==> src/rtl/debug_controller.sv <==
// debug_controller: UART-driven run/step/pause control of the MIPS pipeline with a PC/GPR/cycle-count byte dump
module debug_controller #(
  parameter int B      = 32,
  parameter int W      = 5,
  parameter int NWORDS = 34
) (
  input  logic         clk,
  input  logic         reset,
  input  logic [7:0]   rx_data,
  input  logic         rx_done,
  input  logic         tx_busy,
  input  logic         tx_done,
  output logic         tx_start,
  output logic [7:0]   tx_data,
  input  logic         halt_in,
  input  logic [B-1:0] pc_value,
  input  logic [B-1:0] reg_value,
  output logic [W-1:0] reg_sel,
  output logic         pipe_en,
  output logic         halted,
  output logic         busy
);
  localparam int WI = $clog2(NWORDS);
  localparam int NB = B / 8;
  localparam int BI = (NB > 1) ? $clog2(NB) : 1;
  typedef enum logic [2:0] {IDLE, RUN, STEP, LOAD, SEND, WAIT} state_t;
  state_t        state;
  logic [WI-1:0] word_idx;
  logic [BI-1:0] byte_idx;
  logic [B-1:0]  shift, cycle_count, load_word;
  logic          last_word;
  assign last_word = word_idx == WI'(NWORDS - 1);
  // word 0 is the PC, the final word is the cycle counter, everything between is a GPR
  assign reg_sel   = (word_idx == '0) ? '0 : W'(word_idx - 1'b1);
  assign load_word = (word_idx == '0) ? pc_value : last_word ? cycle_count : reg_value;
  assign pipe_en   = (state == RUN) || (state == STEP);
  assign busy      = state != IDLE;
  always_ff @(posedge clk) begin
    if (reset) begin
      state       <= IDLE;
      tx_start    <= 1'b0;
      tx_data     <= '0;
      halted      <= 1'b0;
      cycle_count <= '0;
      word_idx    <= '0;
      byte_idx    <= '0;
      shift       <= '0;
    end else begin
      tx_start <= 1'b0;
      case (state)
        IDLE: if (rx_done) begin
          if (rx_data == 8'h63 && !halted) state <= RUN;
          else if (rx_data == 8'h73 && !halted) state <= STEP;
          else if (rx_data == 8'h64) state <= LOAD;
        end
        RUN: begin
          cycle_count <= cycle_count + 1'b1;
          if (halt_in) begin
            halted <= 1'b1;
            state  <= LOAD;
          end else if (rx_done && rx_data == 8'h70) state <= LOAD;
        end
        STEP: begin
          cycle_count <= cycle_count + 1'b1;
          if (halt_in) halted <= 1'b1;
          state <= LOAD;
        end
        LOAD: begin
          shift    <= load_word;
          byte_idx <= BI'(NB - 1);
          state    <= SEND;
        end
        SEND: if (!tx_busy) begin
          tx_start <= 1'b1;
          tx_data  <= shift[B-1 -: 8];
          state    <= WAIT;
        end
        WAIT: if (tx_done) begin
          shift <= shift << 8;
          if (byte_idx != '0) begin
            byte_idx <= byte_idx - 1'b1;
            state    <= SEND;
          end else if (last_word) begin
            word_idx <= '0;
            state    <= IDLE;
          end else begin
            word_idx <= word_idx + 1'b1;
            state    <= LOAD;
          end
        end
        default: state <= IDLE;
      endcase
    end
  end
endmodule

==> config.mk <==
export PLATFORM = ihp-sg13g2
export DESIGN_NAME = debug_controller
export DESIGN_NICKNAME = d
export VERILOG_FILES = /design/src/rtl/debug_controller.sv
export SDC_FILE = /design/constraint.sdc
export NUM_CORES = 1
export LEC_CHECK = 0
export BUFFER_PORTS_ARGS = -buffer_cell sg13g2_buf_4
export CORE_ASPECT_RATIO = 0.8
export CORE_MARGIN = 18
export CORE_UTILIZATION = 30
export CTS_CLUSTER_DIAMETER = 30
export DETAILED_ROUTE_END_ITERATION = 16
export GPL_TIMING_DRIVEN = 0
export HOLD_SLACK_MARGIN = 0.12
export PLACE_DENSITY = 0.44
export SLEW_MARGIN = 20
export SYNTH_ARGS = -nofsm -noshare
export SYNTH_HDL_FRONTEND = slang
export SYNTH_SLANG_ARGS = --single-unit
==> constraint.sdc <==
create_clock -name clk -period 1.5 [get_ports clk]
set_input_delay 0.15 -clock clk [delete_from_list [all_inputs] [get_ports clk]]
set_output_delay 0.15 -clock clk [all_outputs]
set_load 0.03 [all_outputs]
==> flow_metrics.py, run 1 <==
metrics = {
    "routing": {
        "dr.first_iter.drc_count": 183,
        "wl_per_cell_microns": 27.61,
        "vias": 4650,
        "first_pass_iters": 4,
        "drc": 0,
        "finalWirelength_mm": 23.96,
        "via_per_inst": 5.357,
        "ant_nets": 0,
    },
    "power_and_ir_drop": {
        "netSwitchingPower_w": 0.0008964,
        "p_leak_nw": 1157,
        "seqPwrFrac_pct": 53.5,
        "peakVddDrop_mv": 17.48,
        "powerDensity_mw_per_mm2": 435.4,
        "cellInternalPower_w": 0.004838,
        "p_comb_share_pct": 4.8,
        "pwr-share-clk_pct": 41.7,
        "switching_share_pct": 15.63,
    },
    "layout": {
        "num-fill-cells": 1934,
        "final_nets": 937,
        "final_util_pct": 43.19,
        "syn_to_final_growth_pct": 40.78,
        "n_antenna_cell": 0,
        "drive_above_1_share_pct": 21.31,
    },
    "clocking": {
        "htreeDepth": 4,
        "cts_sinks": 85,
        "cts-root-buf": "buf_8",
        "max-clock-path-buffers": 2,
        "clkTransAtPathRegs_ns": 0.03,
        "clock_latency_ns": 0.30,
        "cts_buffers": 17,
        "cts_tree": "done",
    },
    "global_route": {
        "grt_max_degree": 17,
        "grt_pass1_vias": 5126,
        "grt_pass1_wl_mm": 35.96,
        "grt_overflow_total": 0,
        "antenna_found_initial": 0,
        "grtUsageTotal_pct": 7.232,
    },
    "timing": {
        "fmax_mhz": 647.4,
        "drv_fanout": 1,
        "finalSetupViolations": 1,
        "worst_clock_skew_ns": 0.009676,
        "slew_violations": 0,
        "whs_ns": 0.1367,
        "period_needed_ns": 1.545,
        "tightest_slew_ns": 0.3139,
        "rsz0062_at_grt": "true",
        "fin_crit_sh_pct": 103.0,
        "tns_ns": -0.04470,
        "final_hold_viol_count": 0,
        "maxSlewHeadroom_pct": 87.48,
        "setup_slack_ns": -0.04470,
    },
    "die": {
        "num_rows": 41,
        "dieArea_sq_mm": 0.04528,
        "taps": 0,
        "num_io_pins": 95,
        "die_x_microns": 233.5,
        "start_util_pct": 30.68,
        "dieHeight_microns": 194.0,
        "coreArea_sq_mm": 0.03050,
    },
    "critical_path": {
        "cp.arrival_ns": 1.39,
        "cp-end-kind": "output port",
        "worstPathMaxFanout": 4,
        "critical_path_class": "register to output port",
        "critPathRequiredTime_ns": 1.35,
        "worstSetupStartpointType": "register",
    },
    "placed_design": {
        "gp_congestion": 0.5083,
        "hpwl_mm": 19.58,
        "portBuffers": 93,
    },
    "synth": {
        "avgSynthCellArea_sq_um": 15.57,
        "yosysWarnings": 1,
        "yosysMostFrequentCell": "dfrbpq_1",
        "synthTopCellsByCount": "dfrbpq_1, a21oi_1, inv_1",
        "syn-cell-area_sq_mm": 0.009357,
        "synth_cells": 601,
        "synth_top_area_share_pct": 44.50,
        "synth.area.top_cells": "dfrbpq_1, mux2_1, a21oi_1",
        "yosys.area.top_type": "dfrbpq_1",
        "synth_top_flop_cell": "dfrbpq_1",
        "ys_ff_latch": 85,
        "synth_seq_area_share_pct": 44.50,
        "synth_cell_type_count": 32,
    },
    "hold_path": {
        "hp-class": "primary input to register",
    },
    "status": {
        "status": "complete, but fails checks",
        "failed_checks": "fanout limit, setup timing",
    },
    "flow_run": {
        "drv_cap": 0,
    },
}
-- cells by family (layout without fill, tap and decap cells) --
group                  after synthesis  count (layout)  synth area share, %
AO/OA/AOI/OAI                      151             151                16.11
flip-flops                          85              85                44.50
buffers and inverters              112             295                9.482
other                                1              85              0.07757
AND/OR/NAND/NOR                    184             184                17.76
multiplexers                        39              39                7.563
XOR/XNOR                            29              29                4.499
-- repair_timing --
action,CTS,global route
gates resized for setup,42,45
setup endpoints to repair,51,56
endpoints found under the hold margin,6,0
setup buffers,18,12
pin swaps,11,17
gates cloned,0,0
hold buffers,6,0
-- placed cells by master (no fill, tap or decap), types with 2 or more instances in the layout --
cell,n
buf_4,100
tiehi,85
dfrbpq_1,80
inv_1,72
a21oi_1,65
o21ai_1,56
buf_1,53
nor2_1,49
nand2_1,41
mux2_1,39
buf_16,24
a221oi_1,24
buf_2,22
nand3_1,19
buf_8,18
xor2_1,17
xnor2_1,12
nand4_1,12
nor2b_1,11
nand2b_1,9
or4_1,8
and2_1,7
dlygate4sd3_1,6
or2_1,5
dfrbpq_2,5
nor3_2,4
nor4_2,4
nor2_2,3
nor3_1,3
a21oi_2,3
nand3b_1,3
and4_1,3
a22oi_1,2
-- per-layer routing --
| metal | global-route usage, % | share of wire (%) | routed length [microns] | vias to the layer above |
|---|---|---|---|---|
| Metal1 | - | - | - | 2565 |
| Metal4 | 0 | 0.94 | 226 | 0 |
| Metal3 | 12.62 | 48 | 11390 | 36 |
| Metal5 | 0 | 0 | 0 | - |
| Metal2 | 16.77 | 52 | 12340 | 2049 |
-- worst paths after layout --
| path | start | endpoint | slack (ns) | cells after the start |
|---|---|---|---|---|
| worst max-delay path | word_idx[1] | reg_sel[2] | -0.04 | 8 |
| worst min register to register | shift[27] | tx_data[3] | 0.29 | 2 |
| worst min-delay path | pc_value[6] | shift[6] | 0.14 | 4 |
| worst max register to register | word_idx[1] | shift[11] | 0.02 | 9 |
-- state kept, by name (all words and copies together) (netlist names) --
register and count:
cycle_count 32, state 3, tx_start 1, byte_idx 2
halted 1, word_idx 6, shift 32, tx_data 8
-- worst max-delay path: stages, from the launching register on --
cell	delay, ns
dfrbpq_2	0.19
or4_1	0.24
nor3_2	0.18
buf_4	0.17
buf_16	0.07
buf_16	0.07
buf_16	0.06
nor2_2	0.03
buf_8	0.08
-- power by group through the flow --
stage | clock (W) | sequential (W) | combinational (W)
after floorplan | 0 | 0.00310 | 0.000108
final | 0.00239 | 0.00307 | 0.000276
after global routing | 0.00253 | 0.00307 | 0.000308
after global placement | 0 | 0.00310 | 0.000260
after detailed placement | 0 | 0.00310 | 0.000267
after CTS | 0.00245 | 0.00307 | 0.000277
-- final cells by class --
cell class                 instances  area [sq um]  area share [%]
buffer                            45         618.7           4.697
inverter                          61         332.0           2.521
multi-input combinational        403          4344           32.98
clock inverter                    11         59.88          0.4545
tie                               85         616.9           4.683
timing repair buffer             161          2279           17.30
sequential                        85          4173           31.68
clock buffer                      17         749.3           5.689
-- metrics by stage --
| step | area [sq um] | setup slack, ns | power [W] | instances |
|---|---|---|---|---|
| after detailed placement | 11560 | -0.4203 | 0.003364 | 811 |
| after global placement | 11320 | -0.1235 | 0.003357 | 778 |
| after CTS | 12790 | -0.1112 | 0.005797 | 859 |
| after floorplan | 9967 | 0.2485 | 0.003206 | 685 |
| final | 13170 | -0.04470 | 0.005736 | 868 |
| after global routing | 13170 | -0.1279 | 0.005911 | 868 |
Note: power is estimated with default switching activity, not from simulation.
==> run 2: changes to the inputs <==
Settings changed: CTS_BUF_LIST set to sg13g2_buf_8.
==> run 2 against run 1 <==
The flow finishes with violations (fanout limit). First-iteration DRC count increased by 13%. Global-route usage about the same. Die area unchanged. Routed wire length increased by 0.26%. Critical path depth unchanged. Critical path type unchanged. Sequential power about the same. Clock power decreased by 37%. Via count increased by 0.26%. Non-clock buffer count increased by 1. Fmax increased by 6.6%. Worst hold slack improved by 0.030 ns. Combinational power decreased by 3%.
==> flow_metrics.py, run 2 (synthesis results as in run 1) <==
metrics = {
    "critical_path": {
        "r2r_cells": 10,
        "crit_path_top_delay_cell": "or4_1",
        "crit_family": "simple AND/OR/NAND/NOR gates",
        "reg2reg_from": "word_idx[1]",
        "worstSetupStartpointType": "register",
        "crit_path_max_incr_delay_ns": 0.24,
        "cp-end-kind": "output port",
        "critical_path_class": "register to output port",
        "r2r_slack_ns": 0.06,
        "path_cells": "or4_1 > nor3_2 > buf_8 > buf_16 > buf_16 > buf_16 > nor2_2 > buf_8",
        "critPathRequiredTime_ns": 1.35,
        "startpoint": "word_idx[1]",
        "worstPathMaxFanout": 4,
        "cp_common_cell": "buf_16",
        "path_depth": 8,
        "r2r-end": "shift[13]",
        "crit_buf_inv": 5,
        "cp.arrival_ns": 1.30,
    },
    "global_route": {
        "grt_pass1_wl_mm": 35.90,
        "grt_max_degree": 17,
        "grtUsageTotal_pct": 7.208,
        "grt_pass1_vias": 5094,
        "grt_overflow_total": 0,
        "antenna_found_initial": 0,
    },
    "clocking": {
        "cts_buffers": 17,
        "cts-root-buf": "buf_8",
        "cts_tree": "done",
        "clkTransAtPathRegs_ns": 0.04,
        "clock_latency_ns": 0.23,
        "max-clock-path-buffers": 2,
        "htreeDepth": 4,
        "cts_sinks": 85,
    },
    "power_and_ir_drop": {
        "powerDensity_mw_per_mm2": 378.3,
        "p_leak_nw": 1170,
        "peakVddDrop_mv": 9.037,
    },
    "status": {
        "failed_checks": "fanout limit",
        "status": "complete, but fails checks",
    },
    "die": {
        "dieArea_sq_mm": 0.04528,
        "num_io_pins": 95,
        "num_rows": 41,
        "coreArea_sq_mm": 0.03050,
        "die_x_microns": 233.5,
        "taps": 0,
        "start_util_pct": 30.68,
        "dieHeight_microns": 194.0,
    },
    "layout": {
        "layout_commonest_cell": "buf_4",
        "final_util_pct": 41.90,
        "n_antenna_cell": 0,
        "top_regs": "cycle_count (32), shift (32), tx_data (8)",
        "final_cell_mix": "buf_4, tiehi, dfrbpq_1",
        "final_cell_area_sq_mm": 0.01278,
        "drive_above_1_share_pct": 21.52,
        "final_nets": 938,
        "num-fill-cells": 1972,
        "syn_to_final_growth_pct": 36.59,
    },
    "routing": {
        "vias": 4662,
        "first_pass_iters": 4,
        "dr.first_iter.drc_count": 207,
        "via_per_inst": 5.365,
        "wl_per_cell_microns": 27.65,
        "drc": 0,
        "ant_nets": 0,
        "finalWirelength_mm": 24.03,
    },
    "timing": {
        "fin_crit_sh_pct": 96.61,
        "maxSlewHeadroom_pct": 87.90,
        "fmax_mhz": 690.1,
        "rsz0062_at_grt": "true",
        "slew_violations": 0,
        "tightest_slew_ns": 0.3033,
        "tns_ns": 0,
        "finalSetupViolations": 0,
        "period_needed_ns": 1.449,
        "drv_fanout": 1,
        "worst_clock_skew_ns": 0.005432,
        "final_hold_viol_count": 0,
        "whs_ns": 0.1669,
    },
    "hold_path": {
        "hold_start": "pc_value[0]",
        "holdPathEnd": "shift[0]",
        "holdPathStages": 4,
        "hp-class": "primary input to register",
    },
    "placed_design": {
        "hpwl_mm": 19.58,
        "placed_area_sq_mm": 0.01156,
        "gp_congestion": 0.5083,
        "portBuffers": 93,
    },
    "flow_run": {
        "drv_cap": 0,
    },
}
[run 2: changes by cell type in the layout (fill, tap and decap cells not counted), sizes merged]
cell,change
buf,+6
dlygate4sd3,-5
[run 2: timing repair]
item | 4_1_cts | 5_1_grt
endpoints found under the hold margin | 1 | 0
pin swaps | 11 | 27
gates resized for setup | 52 | 36
hold buffers | 1 | 0
setup endpoints to repair | 53 | 51
setup buffers | 18 | 16
[run 2: worst max path at each step]
stage,to
2_1_floorplan,shift[10]
3_3_place_gp,cycle_count[28]
3_5_place_dp,shift[5]
4_1_cts,reg_sel[2]
5_1_grt,reg_sel[2]
6_report,reg_sel[2]
[run 2: cell type report]
class	instances	area, sq um	share of cell area, %
Clock buffer	17	401.0	3.137
Sequential cell	85	4177	32.68
Tie cell	85	616.9	4.827
Multi-Input combinational cell	403	4342	33.97
Clock inverter	11	59.88	0.4685
Timing Repair Buffer	161	2239	17.52
Buffer	46	613.3	4.798
Inverter	61	332.0	2.598
[run 2: metal layers]
layer / GRT usage, % / routed length [microns] / up-vias
Metal1: - / - / 2565
Metal2: 16.70 / 12530 / 2059
Metal3: 12.59 / 11330 / 38
Metal4: 0 / 165 / 0
Metal5: 0 / 0 / -
[run 2: power by group]
| part | internal, W | switching, W |
|---|---|---|
| Combinational | 0.000144 | 0.000123 |
| Clock | 0.000848 | 0.000650 |
| Sequential | 0.00307 | 0.000000753 |
[run 2: worst min-delay path, stage by stage]
cell and delay [ns]:
buf_4 0.06, nand2b_1 0.07, o21ai_1 0.04, o21ai_1 0.05
[run 2: per-stage QoR]
step | power, W | worst slack (ns) | std cells
floorplan | 0.003206 | 0.2485 | 685
global placement | 0.003357 | -0.1235 | 778
detailed placement | 0.003364 | -0.4203 | 811
CTS | 0.004879 | -0.06045 | 854
global route | 0.004989 | -0.07080 | 869
finish | 0.004835 | 0.05091 | 869
==> run 3: changes to the inputs <==
Settings changed: BUFFER_PORTS_ARGS -buffer_cell sg13g2_buf_4 to -buffer_cell sg13g2_buf_2.
==> run 3 against run 2 <==
Worst hold slack gained 0.015 ns. First-iteration DRC count shrank 24%. Clock skew is essentially flat. Global-route usage shrank 0.13 points. Final cell count shrank 1.0%. Worst setup slack lost 0.015 ns. Non-clock buffer count shrank 9. The flow still finishes with violations (fanout limit). Fmax shrank 1.0%.
==> flow_metrics.py, run 3 (synthesis results as in run 1) <==
metrics = {
    "status": {
        "status": "complete, but fails checks",
        "failed_checks": "fanout limit",
    },
    "critical_path": {
        "reg2reg_from": "word_idx[2]",
        "worstPathMaxFanout": 8,
        "r2r_slack_ns": 0.04,
        "crit_family": "simple AND/OR/NAND/NOR gates",
        "crit_path_top_delay_cell": "or4_1",
        "path_depth": 9,
        "crit_buf_inv": 4,
        "r2r_cells": 9,
        "critPathRequiredTime_ns": 1.58,
        "path_cells": "buf_8 > or4_1 > or2_1 > buf_8 > buf_16 > buf_16 > mux2_1 > o21ai_1 > a221oi_1",
        "critical_path_class": "register to register",
        "cp.arrival_ns": 1.54,
        "crit_end": "shift[19]",
        "cp-end-kind": "register",
        "r2r-end": "shift[19]",
        "worstSetupStartpointType": "register",
        "startpoint": "word_idx[2]",
        "crit_path_max_incr_delay_ns": 0.25,
    },
    "timing": {
        "maxSlewHeadroom_pct": 88.17,
        "worst_clock_skew_ns": 0.005453,
        "final_hold_viol_count": 0,
        "fmax_mhz": 683.2,
        "finalSetupViolations": 0,
        "tightest_slew_ns": 0.2967,
        "fin_crit_sh_pct": 97.58,
        "whs_ns": 0.1818,
        "setup_slack_ns": 0.03628,
        "rsz0062_at_grt": "true",
        "drv_fanout": 1,
        "slew_violations": 0,
        "period_needed_ns": 1.464,
    },
    "global_route": {
        "grtUsageTotal_pct": 7.079,
        "grt_max_degree": 17,
        "grt_pass1_wl_mm": 35.34,
        "grt_overflow_total": 0,
        "antenna_found_initial": 0,
        "grt_pass1_vias": 5030,
    },
    "die": {
        "num_io_pins": 95,
        "dieHeight_microns": 194.0,
        "start_util_pct": 30.68,
        "die_x_microns": 233.5,
        "coreArea_sq_mm": 0.03050,
        "num_rows": 41,
        "dieArea_sq_mm": 0.04528,
        "taps": 0,
    },
    "routing": {
        "drc": 0,
        "ant_nets": 0,
        "finalWirelength_mm": 23.76,
        "vias": 4627,
        "via_per_inst": 5.380,
        "wl_per_cell_microns": 27.62,
        "dr.first_iter.drc_count": 158,
        "first_pass_iters": 4,
    },
    "layout": {
        "regArea_sq_mm": 0.004175,
        "n_antenna_cell": 0,
        "num-fill-cells": 1992,
        "drive_above_1_share_pct": 20.58,
        "final_nets": 929,
        "top_regs": "cycle_count (32), shift (32), tx_data (8)",
        "fin_cells": 860,
        "final_cell_area_sq_mm": 0.01214,
        "final_util_pct": 39.81,
        "syn_to_final_growth_pct": 29.77,
        "multi_input_area_sq_mm": 0.004326,
        "layout_commonest_cell": "buf_2",
        "final_cell_mix": "buf_2, tiehi, dfrbpq_1",
    },
    "clocking": {
        "cts_tree": "done",
        "cts-root-buf": "buf_8",
        "cts_buffers": 17,
        "clkTransAtPathRegs_ns": 0.03,
        "htreeDepth": 4,
        "cts_sinks": 85,
        "max-clock-path-buffers": 2,
        "clock_latency_ns": 0.23,
    },
    "hold_path": {
        "hp-class": "primary input to register",
    },
    "placed_design": {
        "gp_congestion": 0.5116,
        "pre_cts_ws_ns": -0.3609,
        "portBuffers": 93,
        "placed_area_sq_mm": 0.01105,
        "dp.cells": 811,
        "hpwl_mm": 19.40,
    },
    "flow_run": {
        "drv_cap": 0,
    },
    "power_and_ir_drop": {
        "pwr-share-clk_pct": 31.0,
        "powerDensity_mw_per_mm2": 393.6,
        "seqPwrFrac_pct": 64.2,
        "cellInternalPower_w": 0.004016,
        "peakVddDrop_mv": 6.251,
        "p_comb_share_pct": 4.8,
        "p_leak_nw": 1196,
        "switching_share_pct": 15.95,
        "netSwitchingPower_w": 0.0007620,
    },
}
run 3: cell count changes in the layout (fill, tap and decap cells not counted), sizes merged:
cell,before,now
buf,223,214
run 3: per-stage QoR:
stage	TNS (ns)	total power, W
floorplan	0	0.003206
global placement	-0.1743	0.003314
detailed placement	-9.728	0.003323
CTS	-0.03904	0.004827
global route	-0.3373	0.004936
finish	0	0.004779
run 3: worst min path at each step:
stage | slack (ns) | to | cells past startpoint | from
after floorplan | 0.26 | shift[0] | 2 | shift[0]
after global placement | 0.28 | shift[0] | 2 | shift[0]
after detailed placement | 0.28 | shift[0] | 2 | shift[0]
after CTS | 0.16 | shift[0] | 4 | pc_value[0]
after global routing | 0.18 | shift[2] | 4 | pc_value[2]
final | 0.18 | shift[0] | 4 | pc_value[0]
run 3: tightest hold or removal path, cell delays in order:
cell and delay, ns:
buf_2 0.05, nand2b_1 0.08, o21ai_1 0.05, o21ai_1 0.05
run 3: metal layers:
layer   global-route usage (%)  vias up  wire [microns]
Metal2                   16.69     2048           12480
Metal4                       0        0             199
Metal3                   12.14       38           11080
Metal1                       -     2541               -
Metal5                       0        -               0
run 3: what timing repair did:
item,in CTS,in global routing
gates resized for setup,35,42
pin swaps,8,23
setup buffers,12,13
setup endpoints to repair,51,48
hold buffers,1,0
endpoints found under the hold margin,1,0
run 3: power groups by stage:
stage	Clock [W]	Combinational, W	Sequential, W
finish	0.00148	0.000227	0.00307
global route	0.00162	0.000255	0.00306
CTS	0.00153	0.000228	0.00307
detailed placement	0	0.000225	0.00310
global placement	0	0.000216	0.00310
floorplan	0	0.000108	0.00310
run 3: area by class of cell:
cell class,count,area share [%]
flip-flops and latches,85,34.38
multi-input cells,403,35.62
repair buffers,152,13.19
clock buffers,17,3.302
plain buffers,46,5.185
clock inverters,11,0.4931
inverters,61,2.735
tie cells,85,5.081
